### src/rtl/fetch_queue.sv
`default_nettype none
// ============================================================================
//  Module      : fetch_queue
//  Description : Instruction fetch queue between a synchronous instruction ROM
//                and decode. Issues at most one ROM read per cycle under a
//                credit rule, buffers {pc, instruction} pairs in a FIFO,
//                and flushes and refetches on a redirect from execute.
//  Ports       : clock        - pipeline clock, rising edge
//                reset_n      - asynchronous active-low reset
//                imem_addr    - ROM address (current fetch PC)
//                imem_q       - ROM data, one cycle after its address
//                stall        - decode cannot take the head entry
//                redirect     - flush and refetch from redirect_pc
//                redirect_pc  - new fetch target
//                decode_ir    - head instruction (NOP when empty)
//                decode_pc    - head PC (0 when empty)
//                decode_valid - head entry present
//                occupancy    - number of queued entries
//  Revision    : 1.0 - initial release
// ============================================================================
module fetch_queue #(
    parameter int DEPTH = 4,
    parameter int AW    = 10
) (
    input  logic          clock,
    input  logic          reset_n,
    output logic [AW-1:0] imem_addr,
    input  logic [31:0]   imem_q,
    input  logic          stall,
    input  logic          redirect,
    input  logic [AW-1:0] redirect_pc,
    output logic [31:0]   decode_ir,
    output logic [AW-1:0] decode_pc,
    output logic          decode_valid,
    output logic [3:0]    occupancy
);

    localparam int         PW      = (DEPTH > 1) ? $clog2(DEPTH) : 1;
    localparam logic [4:0] C_DEPTH = 5'(DEPTH);

    logic [AW-1:0] fetch_pc_q,    fetch_pc_d;
    logic          inflight_q,    inflight_d;
    logic [AW-1:0] inflight_pc_q, inflight_pc_d;
    logic [PW-1:0] wr_ptr_q,      wr_ptr_d;
    logic [PW-1:0] rd_ptr_q,      rd_ptr_d;
    logic [3:0]    count_q,       count_d;

    logic [AW-1:0] pc_mem_q [DEPTH];
    logic [31:0]   ir_mem_q [DEPTH];

    logic          w_issue;
    logic          w_push;
    logic          w_pop;
    logic [4:0]    w_credit;

    // Head of queue drives decode directly; nothing is bypassed from imem_q.
    assign decode_valid = (count_q != 4'd0);
    assign decode_pc    = decode_valid ? pc_mem_q[rd_ptr_q] : '0;
    assign decode_ir    = decode_valid ? ir_mem_q[rd_ptr_q] : 32'h0;
    assign occupancy    = count_q;
    assign imem_addr    = fetch_pc_q;

    // The outstanding read counts as a reserved slot, so a returning
    // instruction always finds room and the queue can never overflow.
    assign w_credit = {1'b0, count_q} + {4'd0, inflight_q};
    assign w_issue  = ~redirect & (w_credit < C_DEPTH);
    assign w_push   = ~redirect & inflight_q;
    assign w_pop    = ~redirect & decode_valid & ~stall;

    always_comb begin
        fetch_pc_d    = fetch_pc_q;
        inflight_d    = inflight_q;
        inflight_pc_d = inflight_pc_q;
        wr_ptr_d      = wr_ptr_q;
        rd_ptr_d      = rd_ptr_q;
        count_d       = count_q;

        if (redirect) begin
            // Flush everything; the ROM word returning next cycle belongs
            // to the abandoned path and is dropped by clearing inflight.
            fetch_pc_d = redirect_pc;
            inflight_d = 1'b0;
            wr_ptr_d   = '0;
            rd_ptr_d   = '0;
            count_d    = 4'd0;
        end else begin
            // Any pending read completes this edge, so inflight simply
            // follows whether a new read is launched.
            inflight_d = w_issue;
            if (w_issue) begin
                inflight_pc_d = fetch_pc_q;
                fetch_pc_d    = fetch_pc_q + 1'b1;
            end
            if (w_push) begin
                wr_ptr_d = wr_ptr_q + 1'b1;
            end
            if (w_pop) begin
                rd_ptr_d = rd_ptr_q + 1'b1;
            end
            if (w_push && !w_pop) begin
                count_d = count_q + 4'd1;
            end else if (w_pop && !w_push) begin
                count_d = count_q - 4'd1;
            end
        end
    end

    always_ff @(posedge clock or negedge reset_n) begin
        if (!reset_n) begin
            fetch_pc_q    <= '0;
            inflight_q    <= 1'b0;
            inflight_pc_q <= '0;
            wr_ptr_q      <= '0;
            rd_ptr_q      <= '0;
            count_q       <= 4'd0;
        end else begin
            fetch_pc_q    <= fetch_pc_d;
            inflight_q    <= inflight_d;
            inflight_pc_q <= inflight_pc_d;
            wr_ptr_q      <= wr_ptr_d;
            rd_ptr_q      <= rd_ptr_d;
            count_q       <= count_d;
        end
    end

    // Storage needs no reset: entries are only observed while counted valid.
    always_ff @(posedge clock) begin
        if (w_push) begin
            pc_mem_q[wr_ptr_q] <= inflight_pc_q;
            ir_mem_q[wr_ptr_q] <= imem_q;
        end
    end

endmodule
`default_nettype wire

### config.mk
export PLATFORM = asap7
export DESIGN_NAME = fetch_queue
export DESIGN_NICKNAME = d
export VERILOG_FILES = /design/src/rtl/fetch_queue.sv
export SDC_FILE = /design/constraint.sdc
export NUM_CORES = 1
export LEC_CHECK = 0
export ABC_AREA = 1
export BUFFER_PORTS_ARGS = -buffer_cell BUFx2_ASAP7_75t_R
export CORE_MARGIN = 1.5
export CORE_UTILIZATION = 59
export CORNER = TC
export DETAILED_ROUTE_END_ITERATION = 7
export PLACE_DENSITY = 0.92
export SLEW_MARGIN = 20
export SYNTH_ARGS = -nofsm -noshare
export SYNTH_HDL_FRONTEND = slang
export SYNTH_SLANG_ARGS = --single-unit
### constraint.sdc
# times in ps, capacitances in fF
create_clock -name clock -period 380 [get_ports clock]
set_input_delay 0 -clock clock [delete_from_list [all_inputs] [get_ports clock]]
set_output_delay 0 -clock clock [all_outputs]
set_load 2 [all_outputs]
* After elaboration in Yosys (flattened, before gate mapping)
Memories as Yosys holds them, arrays and structs flattened. Cells that the tools add are included.
Storage, ports and cells: memories 2, bits of input ports 46, output and inout port bits 57, RAM bits 168, register bits 29, logic and storage cells 45
Operators by class: order comparisons 1, multiplexer cells 14, bitwise operators 6, add/subtract/negate cells 6, reduce and logical (&&, ||, !) cells 10
Memories:
- ir_mem_q | words 4, bits a word 32, read ports 1, clocked after Yosys merged registers in 0, write ports 1, RTL line 49 | logic [31:0] ir_mem_q [DEPTH];
- pc_mem_q | words 4, bits a word 10, read ports 1, clocked after Yosys merged registers in 0, write ports 1, RTL line 48 | logic [AW-1:0] pc_mem_q [DEPTH];
Operators with widths (count):
- 32-bit 2-to-1 mux | 1
- 10-bit 2-to-1 mux | 3
- 4-bit 2-to-1 mux | 3
- 10-bit by 1-bit adder with 10-bit output, second input constant | 1
- 2-bit 2-to-1 mux | 4
- 2-bit nonzero test | 3
- 4-bit by 1-bit adder with 5-bit output | 1
- 5-bit by 3-bit < comparator with 1-bit output, second input constant | 1
- 2-bit by 1-bit adder with 2-bit output, second input constant | 2
- 4-bit by 1-bit adder with 4-bit output, second input constant | 1
- 1-bit AND | 4
- 4-bit nonzero test | 1
- 4-bit by 1-bit subtractor with 4-bit output, second input constant | 1
- 1-bit 2-to-1 mux | 3
- 3-bit nonzero test | 1
- 1-bit logical AND | 2
- 1-bit zero test | 2
- 1-bit NOT | 2
- 2-bit AND reduction | 1

* Longest topological paths before layout
Gate-level depths: netlist of the first run.
depth after elaboration 7, depth in mapped cells 8, gate-level depth less buffers 8

* Least setup slack after synthesis of the first run
No wires, ideal clock.
path type register to register, from register count_q[2] (netlist: occupancy[2]), to register count_q[2] (netlist: occupancy[2]), data arrival time 265.0 ps, stages on the path, launching flop included 8, setup time 26.9 ps, period minus slack after synthesis 291.8 ps, path slack 88.2 ps, data required time 353.1 ps, path buffers 0, cell sequence DFFASRHQNx1 NAND2x2 OAI21x1 NAND2x2 FAx1 XNOR2x2 XOR2x2 OAI22x1
On the way: longest elaborated chain between the ends 7, elaborated cells on any way between the ends 12, classes of those cells 2 x add/sub; 3 x mux; 2 x bitwise; 5 x reduce/logical
RTL lines:
- from (decl) | RTL line 46 | logic [3:0] count_q, count_d;
- from (signal assigned) | RTL line 122 | count_q <= count_d;
- parallel branches: the longest is 7 deep, another holds 4-bit by 1-bit subtractor with 4-bit output
Several ways; the timed one is not identified. The select of a mux whose other input is x is not followed. A chain may end at the register's enable or synchronous reset.

* Worst setup path after layout of the first run
from register rd_ptr_q[0], to output port decode_ir[3]
On the way: longest elaborated chain between the ends 2
RTL lines:
- from (decl) | RTL line 45 | logic [PW-1:0] rd_ptr_q, rd_ptr_d;
- from (signal assigned) | RTL line 121 | rd_ptr_q <= rd_ptr_d;
- memory read 4 x 32 bit
- 32-bit 2-to-1 mux | RTL line 59 | assign decode_ir = decode_valid ? ir_mem_q[rd_ptr_q] : 32'h0;
- to (decl) | RTL line 32 | output logic [31:0] decode_ir,
No other way between the ends.

==> flow_summary_export.csv, run 1 <==
group,metric,value,unit
clocking,htreeDepth,4,
clocking,clk_latency,87,ps
synth,yosys_warnings,1,
detailed_routing,viasPerCell,7.07,
clocking,clock-sinks,197,
sta,slew_viol_final,0,
finish,n_antenna_cell,0,
clocking,clk_path_buf_depth,2,
pwr,p_leak,130,nW
outcome,status,"completed",
floorplan,dieHeight,17.9,µm
floorplan,die_area,320,µm²
sta,maxSlewHeadroom,45.7,%
setup_path,crit_required,380,ps
setup_path,reg2reg_depth,6,
floorplan,fp.dieW,17.9,µm
sta,rsz0062_at_grt,"no",
synth,ys_top_cells_by_area,"DFFHQNx1, AO21x1, NOR2x1",
sta,final.setup.tns,0,ps
setup_path,endpoint_kind,"output port",
synth,yosysMostFrequentCell,"AO21x1",
global_routing,grt_max_degree,85,
synth,ys_top_cells_by_count,"AO21x1, NOR2x1, DFFHQNx1, AOI21x1, BUFx2",
finish,area_growth,22.4,%
detailed_routing,drcViolationCount,0,
global_routing,grt_pass1_wl,4410,µm
sta,hold_ws,3.32,ps
setup_path,crit_arrival,374,ps
placement,hpwl,1490,µm
detailed_routing,antenna_left,0,
synth,ys_ff_latch,197,
worst_hold_path,hp-class,"primary input to flop",
placement,portBuffers,102,
global_routing,grt_pass1_vias,9197,
detailed_routing,routedWlPerCell,2.00,µm
detailed_routing,drtIter0Drc,273,
run,cap_violations,0,
sta,worstMarginPinSlew,174,ps
synth,syn_area_per_cell,0.137,µm²
sta,hold_viol_final,0,
synth,synth_top_cell_by_area,"DFFHQNx1",
detailed_routing,firstDrtPassIters,4,
synth,async_flop_share,14.7,%
detailed_routing,wl,2790,µm
finish,final_nets,1317,
sta,setup_viol,0,
clocking,clkTransAtPathRegs,20,ps
synth,yosysTopAreaCellShare,37.4,%
synth,yosysSeqAreaShare,45.8,%
pwr,ir_worst_vdd,8430,µV
placement,place.gp.congestion,0.526,
floorplan,ios,103,
clocking,cts_tree,"done",
detailed_routing,vias,9836,
setup_path,start_kind,"flop",
synth,synth_flop_cell,"DFFHQNx1",
synth,synth_area,131,µm²
sta,post-route-min-period,374,ps
floorplan,fp.coreArea,217,µm²
finish,drive_above_1_share,31.8,%
global_routing,grt_use_total,10.3,%
global_routing,overflow,0,
sta,finalClockSkew,6.65,ps
floorplan,rows,54,
pwr,powerDensity,21400,mW/mm²
synth,synthDistinctLibCells,32,
clocking,clockRootBuffer,"BUFx4",
clocking,cts-buffers-inserted,17,
setup_path,worstSetupPathType,"flop to output port",
worst_hold_path,hold_depth,6,
sta,period_share,98.4,%
sta,timing.fmax,2.68,GHz
synth,syn-instance-count,957,
setup_path,critPathMaxFanout,38,
floorplan,initial_utilization,60.5,%
## path summary, 6_finish.rpt
path,from,endpoint,slack (ps)
max,rd_ptr_q[0]$_DFFE_PN0P_,decode_ir[3],6
min,redirect_pc[3],imem_addr[3]$_DFFE_PN0P_,3
max reg2reg,inflight_q$_DFF_PN0_,ir_mem_q[1][31]$_DFFE_PP_,58
min reg2reg,occupancy[1]$_DFFE_PN0P_,occupancy[1]$_DFFE_PN0P_,68
max in group asynchronous,reset_n,wr_ptr_q[1]$_DFFE_PN0P_,329
min in group asynchronous,reset_n,imem_addr[7]$_DFFE_PN0P_,5
## worst max-delay path: stages (launching register included)
cell,delay [ps]
DFFASRHQNx1,66
BUFx6f,32
BUFx16f,30
BUFx12f,37
AO21x1,27
AO21x1,25
AOI21x1,13
BUFx2,25
## cell usage in the layout (no fill, tap or decap), types with 4 or more instances in the layout
cell         netlist  layout
OAI21x1            8       8
AOI21x1           44      44
INVx1             30      29
DFFASRHQNx1       29      29
DFFHQNx1         168     168
AO21x1           349     349
NOR2x2             5       5
AOI22x1            5       5
INVx2              6       8
XOR2x2             7       7
BUFx10             0      16
NOR2x1           190     190
BUFx2             33     315
TIEHIx1            1      29
OAI22x1            4       4
AO221x1            4       4
NAND2x2            5       5
BUFx6f             1       9
BUFx3             27      10
AND2x2             6       6
INVx6              0       4
AND3x4             4       4
NAND2x1            7       7
## routing by layer
metal / vias to the layer above / routed length, µm / track usage (%)
M7: - / 0 / 0
M6: 0 / 0 / 0
M5: 0 / 64 / 2.23
M4: 71 / 268 / 2.62
M3: 657 / 1480 / 22.5
M2: 5293 / 966 / 22.4
M1: 3815 / - / -
## report_power, final
group	switching, mW	internal (mW)	leakage (nW)
combinational	0.747	0.798	79.5
sequential	0.219	1.14	42.6
clock	0.248	0.266	8.30
total	1.21	2.21	130
## cells by family (layout without fill, tap and decap cells)
group,count (synthesis),after routing,share of synthesized area (%)
flops,197,197,45.8
compound gates,416,416,29.6
simple gates,226,226,16.3
fa+ha+maj,1,1,0.156
xor+xnor,9,9,1.10
buf+inv,107,405,7.03
other cells,1,29,0.0334
## metrics by stage
step	area, µm²	total power [mW]	utilization, %	instances	setup slack [ps]
6_report	160	3.42	74.0	1391	6.18
4_1_cts	159	3.38	73.6	1387	13.2
3_3_place_gp	137	2.76	63.4	1142	80.8
5_1_grt	160	3.52	74.0	1391	3.00
3_5_place_dp	137	2.78	63.4	1142	76.4
2_1_floorplan	132	2.53	-	985	88.2
## registers in the layout (all words and copies together) (netlist names)
register,cells
imem_addr,10
inflight_pc_q,10
inflight_q,1
ir_mem_q,128
occupancy,4
pc_mem_q,40
rd_ptr_q,2
wr_ptr_q,2
## area by class of cell
type	instances	area (µm²)
inverters	36	1.69
fillers	888	56.2
tie cells	29	1.27
multi-input cells	652	61.7
flip-flops and latches	197	60.0
well taps	108	3.15
clock buffers	21	4.48
repair buffers	337	26.0
clock inverters	11	2.03
## timing repair
item	4_1_cts	5_1_grt
setup buffers	1	1
pin swaps	0	0
hold endpoints to repair	174	1
endpoints found under the setup margin	11	15
resized for setup	0	4
hold buffers	212	1
Note: power is estimated with default switching activity, not from simulation.
==> inputs of run 2 (changes only) <==
Settings changed: CORE_UTILIZATION 59 to 54, PLACE_DENSITY 0.92 to 0.9.
Clock period 380 ps to 322 ps, I/O delays scaled along.
==> run 2 against run 1 <==
  * Total power is 18% higher
  * First-iteration DRC count is 9.5% lower
  * Combinational power is 21% higher
  * Global-route usage is 0.98 points lower
  * Sequential cell count stayed put
  * Count of clock-buffer cells in the layout stayed put
  * Non-clock buffer count is 17 higher
  * Clock power is 7.4% higher
  * Critical path depth stayed put
  * Utilization is 6.3 points lower
  * Wire length is 2.2% lower
  * Register-to-register slack worse by 50 ps
  * Critical path type unchanged
  * Largest power group unchanged
==> flow_summary_export.csv, run 2 (synthesis results as in run 1) <==
group,metric,value,unit
outcome,status,"completed",
placement,placedCellCount,1152,
placement,placed_cell_area,138,µm²
global_routing,grt_use_total,9.31,%
setup_path,start_kind,"flop",
pwr,p_leak,135,nW
setup_path,critPathMaxFanout,10,
floorplan,die_area,345,µm²
worst_hold_path,min_to,"ir_mem_q[1][24]$_DFFE_PP_",
setup_path,r2r-start,"inflight_q$_DFF_PN0_",
setup_path,endpoint_kind,"output port",
clocking,clkTransAtPathRegs,22,ps
detailed_routing,routed.top_layer,"M5",
clocking,cts-buffers-inserted,17,
worst_hold_path,hp-class,"primary input to flop",
sta,timing.fmax,3.16,GHz
placement,hpwl,1540,µm
global_routing,grt_max_degree,85,
setup_path,rr_endpoint,"ir_mem_q[3][26]$_DFFE_PP_",
finish,final_area,162,µm²
pwr,p_int,2.61,mW
detailed_routing,firstDrtPassIters,4,
global_routing,overflow,0,
setup_path,worst_path_dominant_cell_family,"buffers and inverters",
setup_path,cpMostUsedCell,"AO21x1",
pwr,p_seq_share,39.8,%
detailed_routing,viasPerCell,6.92,
sta,final.setup.tns,0,ps
clocking,htreeDepth,4,
finish,nFillCells,1066,
detailed_routing,antenna_left,0,
sta,maxSlewHeadroom,60.3,%
clocking,clk_latency,88,ps
setup_path,reg2reg_depth,6,
pwr,pwr-share-clk,13.7,%
run,cap_violations,0,
clocking,clk_path_buf_depth,2,
sta,hold_viol_final,0,
placement,portBuffers,102,
detailed_routing,wl_m3,1360,µm
clocking,cts_tree,"done",
finish,largest_register_ffs,128,
finish,final_common_cell,"AO21x1",
placement,place.gp.congestion,0.533,
sta,slew_viol_final,0,
worst_hold_path,worstHoldStart,"imem_q[24]",
finish,drive_above_1_share,32.8,%
pwr,power_frac_comb,46.5,%
pwr,p_sw,1.41,mW
placement,detailedPlace.worstSlack,50.8,ps
floorplan,initial_utilization,54.7,%
floorplan,rows,57,
clocking,clock-sinks,197,
detailed_routing,wl_m2,1010,µm
sta,setup_viol,0,
sta,setup_slack,5.25,ps
finish,area_growth,23.9,%
sta,post-route-min-period,317,ps
sta,period_share,98.4,%
detailed_routing,wl,2720,µm
setup_path,worstPathCellList,"INVx3, BUFx6f, BUFx12f, AO21x1, AO21x1, AOI21x1, BUFx3",
pwr,powerDensity,24800,mW/mm²
sta,worstMarginPinSlew,127,ps
global_routing,grt_pass1_vias,9216,
finish,fin_cells,1414,
finish,fin_util,67.8,%
finish,largest-register,"ir_mem_q",
setup_path,worstSetupPathType,"flop to output port",
setup_path,path_buf_inv,4,
setup_path,rrSetupSlack,9,ps
detailed_routing,route.m4.wl,302,µm
setup_path,critical-path-max-stage-delay,74,ps
setup_path,crit_arrival,317,ps
floorplan,fp.dieW,18.6,µm
pwr,switching_share,35.1,%
setup_path,slowest_stage,"DFFASRHQNx1",
finish,n_antenna_cell,0,
detailed_routing,drtIter0Drc,247,
finish,final_cell_mix,"AO21x1, BUFx2, NOR2x1, DFFHQNx1, AOI21x1",
setup_path,crit_required,322,ps
detailed_routing,vias,9789,
global_routing,grt_pass1_wl,4310,µm
sta,rsz0062_at_grt,"yes",
floorplan,ios,103,
detailed_routing,routedWlPerCell,1.93,µm
clocking,clockRootBuffer,"BUFx4",
sta,finalClockSkew,6.67,ps
worst_hold_path,hold_depth,6,
pwr,total_power,4.03,mW
floorplan,fp.coreArea,239,µm²
pwr,ir_worst_vdd,9910,µV
sta,hold_ws,5.50,ps
finish,largestRegisters,"ir_mem_q x128, pc_mem_q x40",
floorplan,dieHeight,18.6,µm
finish,final_nets,1334,
detailed_routing,drcViolationCount,0,
## run 2: changes by cell type in the layout (fill, tap and decap cells not counted), sizes merged
cell     before  now
BUF         358  375
CKINVDC       4    3
INV          43   44
## run 2: cell type report
| type | count | area [µm²] | share of cell area [%] |
|---|---|---|---|
| Clock buffer | 21 | 3.97 | 2.44 |
| Clock inverter | 11 | 1.72 | 1.06 |
| Inverter | 36 | 1.75 | 1.08 |
| Multi-Input combinational cell | 652 | 61.7 | 38.0 |
| Sequential cell | 197 | 60.0 | 37.0 |
| Tap cell | 114 | 3.32 | 2.05 |
| Tie cell | 29 | 1.27 | 0.782 |
| Timing Repair Buffer | 354 | 28.5 | 17.6 |
## run 2: what timing repair did
item,in CTS,in global routing
hold buffers,215,0
setup endpoints to repair,42,42
hold endpoints to repair,176,0
pin swaps,0,4
setup buffers,3,7
resized for setup,11,31
gates cloned,0,5
## run 2: metal layers
layer  vias up  global-route usage [%]
M1        3848                       -
M2        5236                    21.2
M3         641                    19.4
M4          64                    2.85
M5           0                    1.78
M6           0                       0
M7           -                       0
## run 2: worst min-delay path, stage by stage
cell	delay (ps)
BUFx2	15
BUFx2	17
BUFx2	17
BUFx2	17
BUFx2	20
AO21x1	21
## run 2: how the worst max path moves through the flow
stage,start,endpoint,cells past startpoint
3_3_place_gp,imem_addr[0]$_DFFE_PN0P_,imem_addr[7]$_DFFE_PN0P_,6
2_1_floorplan,occupancy[2]$_DFFE_PN0P_,occupancy[2]$_DFFE_PN0P_,7
3_5_place_dp,imem_addr[0]$_DFFE_PN0P_,imem_addr[7]$_DFFE_PN0P_,6
4_1_cts,occupancy[3]$_DFFE_PN0P_,decode_pc[8],7
6_report,rd_ptr_q[0]$_DFFE_PN0P_,decode_ir[5],7
5_1_grt,rd_ptr_q[0]$_DFFE_PN0P_,decode_pc[8],7
## run 2: power groups by stage
stage	Clock, mW	Sequential [mW]	Combinational [mW]
2_1_floorplan	0	1.60	1.38
3_3_place_gp	0	1.62	1.65
3_5_place_dp	0	1.63	1.66
4_1_cts	0.552	1.60	1.80
5_1_grt	0.574	1.62	1.96
6_report	0.552	1.60	1.87
==> inputs of run 3 (changes only) <==
Settings changed: MAX_ROUTING_LAYER set to M5, PLACE_DENSITY 0.9 to 0.84.
==> run 3 against run 2 <==
  * Critical path depth is 2 lower
  * Non-clock buffer count is 5 lower
  * Final cell count fell by 0.35%
  * Combinational power hardly changed
  * Sequential power about the same
  * Global-route usage is 2.7 points higher
  * Register-to-register slack better by 4 ps
  * First-iteration DRC count is 4.5% higher
  * Critical endpoint is now decode_ir[20]
  * Highest routed layer unchanged
==> flow_summary_export.csv, run 3 (synthesis results as in run 1) <==
group,metric,value,unit
outcome,status,"completed",
clocking,clk_path_buf_depth,2,
finish,largest_register_ffs,128,
setup_path,startpoint,"rd_ptr_q[0]$_DFFE_PN0P_",
detailed_routing,drtIter0Drc,258,
setup_path,critical-path-max-stage-delay,69,ps
pwr,pwr-share-clk,14.7,%
pwr,p_leak,133,nW
clocking,cts_tree,"done",
finish,fin_util,67.5,%
floorplan,fp.dieW,18.6,µm
pwr,p_int,2.64,mW
global_routing,grt_pass1_vias,9148,
setup_path,crit_arrival,320,ps
finish,fin_cells,1409,
setup_path,rrSetupSlack,13,ps
floorplan,dieHeight,18.6,µm
sta,final.setup.tns,0,ps
setup_path,r2r-start,"occupancy[3]$_DFFE_PN0P_",
placement,placed_cell_area,138,µm²
setup_path,worstSetupPathType,"flop to output port",
finish,area_growth,23.4,%
setup_path,crit_required,322,ps
finish,largest-register,"ir_mem_q",
sta,period_share,99.3,%
placement,placedCellCount,1154,
clocking,clk_latency,85,ps
detailed_routing,vias,9632,
finish,final_cell_mix,"AO21x1, BUFx2, NOR2x1, DFFHQNx1, AOI21x1",
placement,portBuffers,102,
floorplan,die_area,345,µm²
setup_path,worstPathCellList,"BUFx10, AO21x1, AO21x1, AOI21x1, BUFx3",
pwr,powerDensity,25000,mW/mm²
setup_path,cpMostUsedCell,"AO21x1",
clocking,cts-buffers-inserted,17,
global_routing,overflow,0,
finish,final_common_cell,"AO21x1",
sta,rsz0062_at_grt,"yes",
finish,area.sequential,60.0,µm²
pwr,power_frac_comb,45.6,%
floorplan,initial_utilization,54.7,%
finish,largestRegisters,"ir_mem_q x128, pc_mem_q x40",
detailed_routing,antenna_left,0,
placement,place.gp.congestion,0.561,
sta,maxSlewHeadroom,58.2,%
finish,n_antenna_cell,0,
setup_path,crit_path_end,"decode_ir[20]",
sta,timing.fmax,3.13,GHz
sta,setup_viol,0,
detailed_routing,firstDrtPassIters,4,
sta,hold_viol_final,0,
finish,multi_input_area,61.7,µm²
pwr,p_seq_share,39.7,%
clocking,clkTransAtPathRegs,19,ps
sta,worstMarginPinSlew,134,ps
detailed_routing,drcViolationCount,0,
setup_path,reg2reg_depth,10,
pwr,ir_worst_vdd,9450,µV
floorplan,ios,103,
worst_hold_path,hp-class,"primary input to flop",
setup_path,rr_endpoint,"imem_addr[6]$_DFFE_PN0P_",
finish,final_area,161,µm²
clocking,htreeDepth,4,
clocking,clockRootBuffer,"BUFx4",
sta,slew_viol_final,0,
setup_path,start_kind,"flop",
setup_path,endpoint_kind,"output port",
clocking,clock-sinks,197,
pwr,switching_share,34.6,%
detailed_routing,routedWlPerCell,1.87,µm
run,cap_violations,0,
finish,final_nets,1329,
sta,finalClockSkew,5.80,ps
global_routing,grt_pass1_wl,4270,µm
floorplan,rows,57,
floorplan,fp.coreArea,239,µm²
setup_path,critPathMaxFanout,84,
detailed_routing,wl,2630,µm
setup_path,slowest_stage,"DFFASRHQNx1",
global_routing,grt_use_total,12.0,%
finish,nFillCells,1093,
sta,post-route-min-period,320,ps
detailed_routing,viasPerCell,6.84,
pwr,p_sw,1.40,mW
finish,drive_above_1_share,32.4,%
global_routing,grt_max_degree,85,
placement,hpwl,1510,µm
==> run 3: cell types whose count changed in the layout (fill, tap and decap cells not counted), sizes merged <==
cell / delta
BUF: -4
INV: -1
==> run 3: power groups by stage <==
stage	Clock (mW)	Sequential (mW)	Combinational [mW]
2_1_floorplan	0	1.60	1.38
3_3_place_gp	0	1.62	1.65
3_5_place_dp	0	1.63	1.67
4_1_cts	0.596	1.60	1.79
5_1_grt	0.619	1.62	1.93
6_report	0.593	1.60	1.84
==> run 3: layout make-up <==
type	instances	share of cell area, %
Tie cell	29	0.786
Inverter	36	1.06
Clock inverter	10	0.984
Clock buffer	22	2.86
Timing Repair Buffer	349	16.9
Tap cell	114	2.06
Sequential cell	197	37.1
Multi-Input combinational cell	652	38.2
==> run 3: metrics by stage <==
| stage | setup WS (ps) | hold slack, ps | total power [mW] |
|---|---|---|---|
| final | 2.31 | 7.63 | 4.03 |
| after global routing | -6.67 | 2.96 | 4.17 |
| after CTS | 0.0374 | 0.134 | 3.99 |
| after detailed placement | 50.7 | 25.2 | 3.29 |
| after global placement | 56.7 | 25.2 | 3.27 |
| after floorplan | 30.2 | -21.2 | 2.98 |
==> run 3: timing repair <==
action | CTS | global route
pin swaps | 1 | 3
setup buffers | 1 | 5
resized for setup | 5 | 15
hold buffers | 215 | 1
cloned | 0 | 1
endpoints found under the hold margin | 175 | 1
setup endpoints to repair | 42 | 42
==> run 3: critical path: cells and delay by family (launching register included) <==
kind / cells / cell delay, ps
AOI/OAI and AO/OA: 3 / 75
buffers and inverters: 2 / 73
DFF: 1 / 69
==> run 3: worst min-delay path by stage <==
stage / cells after the start / end / from / slack (ps)
6_report: 6 / ir_mem_q[1][26]$_DFFE_PP_ / imem_q[26] / 8
5_1_grt: 6 / ir_mem_q[0][27]$_DFFE_PP_ / imem_q[27] / 3
4_1_cts: 6 / imem_addr[3]$_DFFE_PN0P_ / redirect_pc[3] / 0.1
3_5_place_dp: 3 / imem_addr[6]$_DFFE_PN0P_ / redirect_pc[6] / 25
3_3_place_gp: 3 / imem_addr[6]$_DFFE_PN0P_ / redirect_pc[6] / 25
2_1_floorplan: 0 / imem_addr[0]$_DFFE_PN0P_ / reset_n / -21
==> run 3: layer usage <==
metal	vias to the layer above	routed length (µm)	GRT usage, %
M2	5193	1030	21.8
M6	0	0	-
M4	69	230	2.15
M5	0	63	2.15
M3	532	1300	18.8
M1	3838	-	-
M7	-	0	-
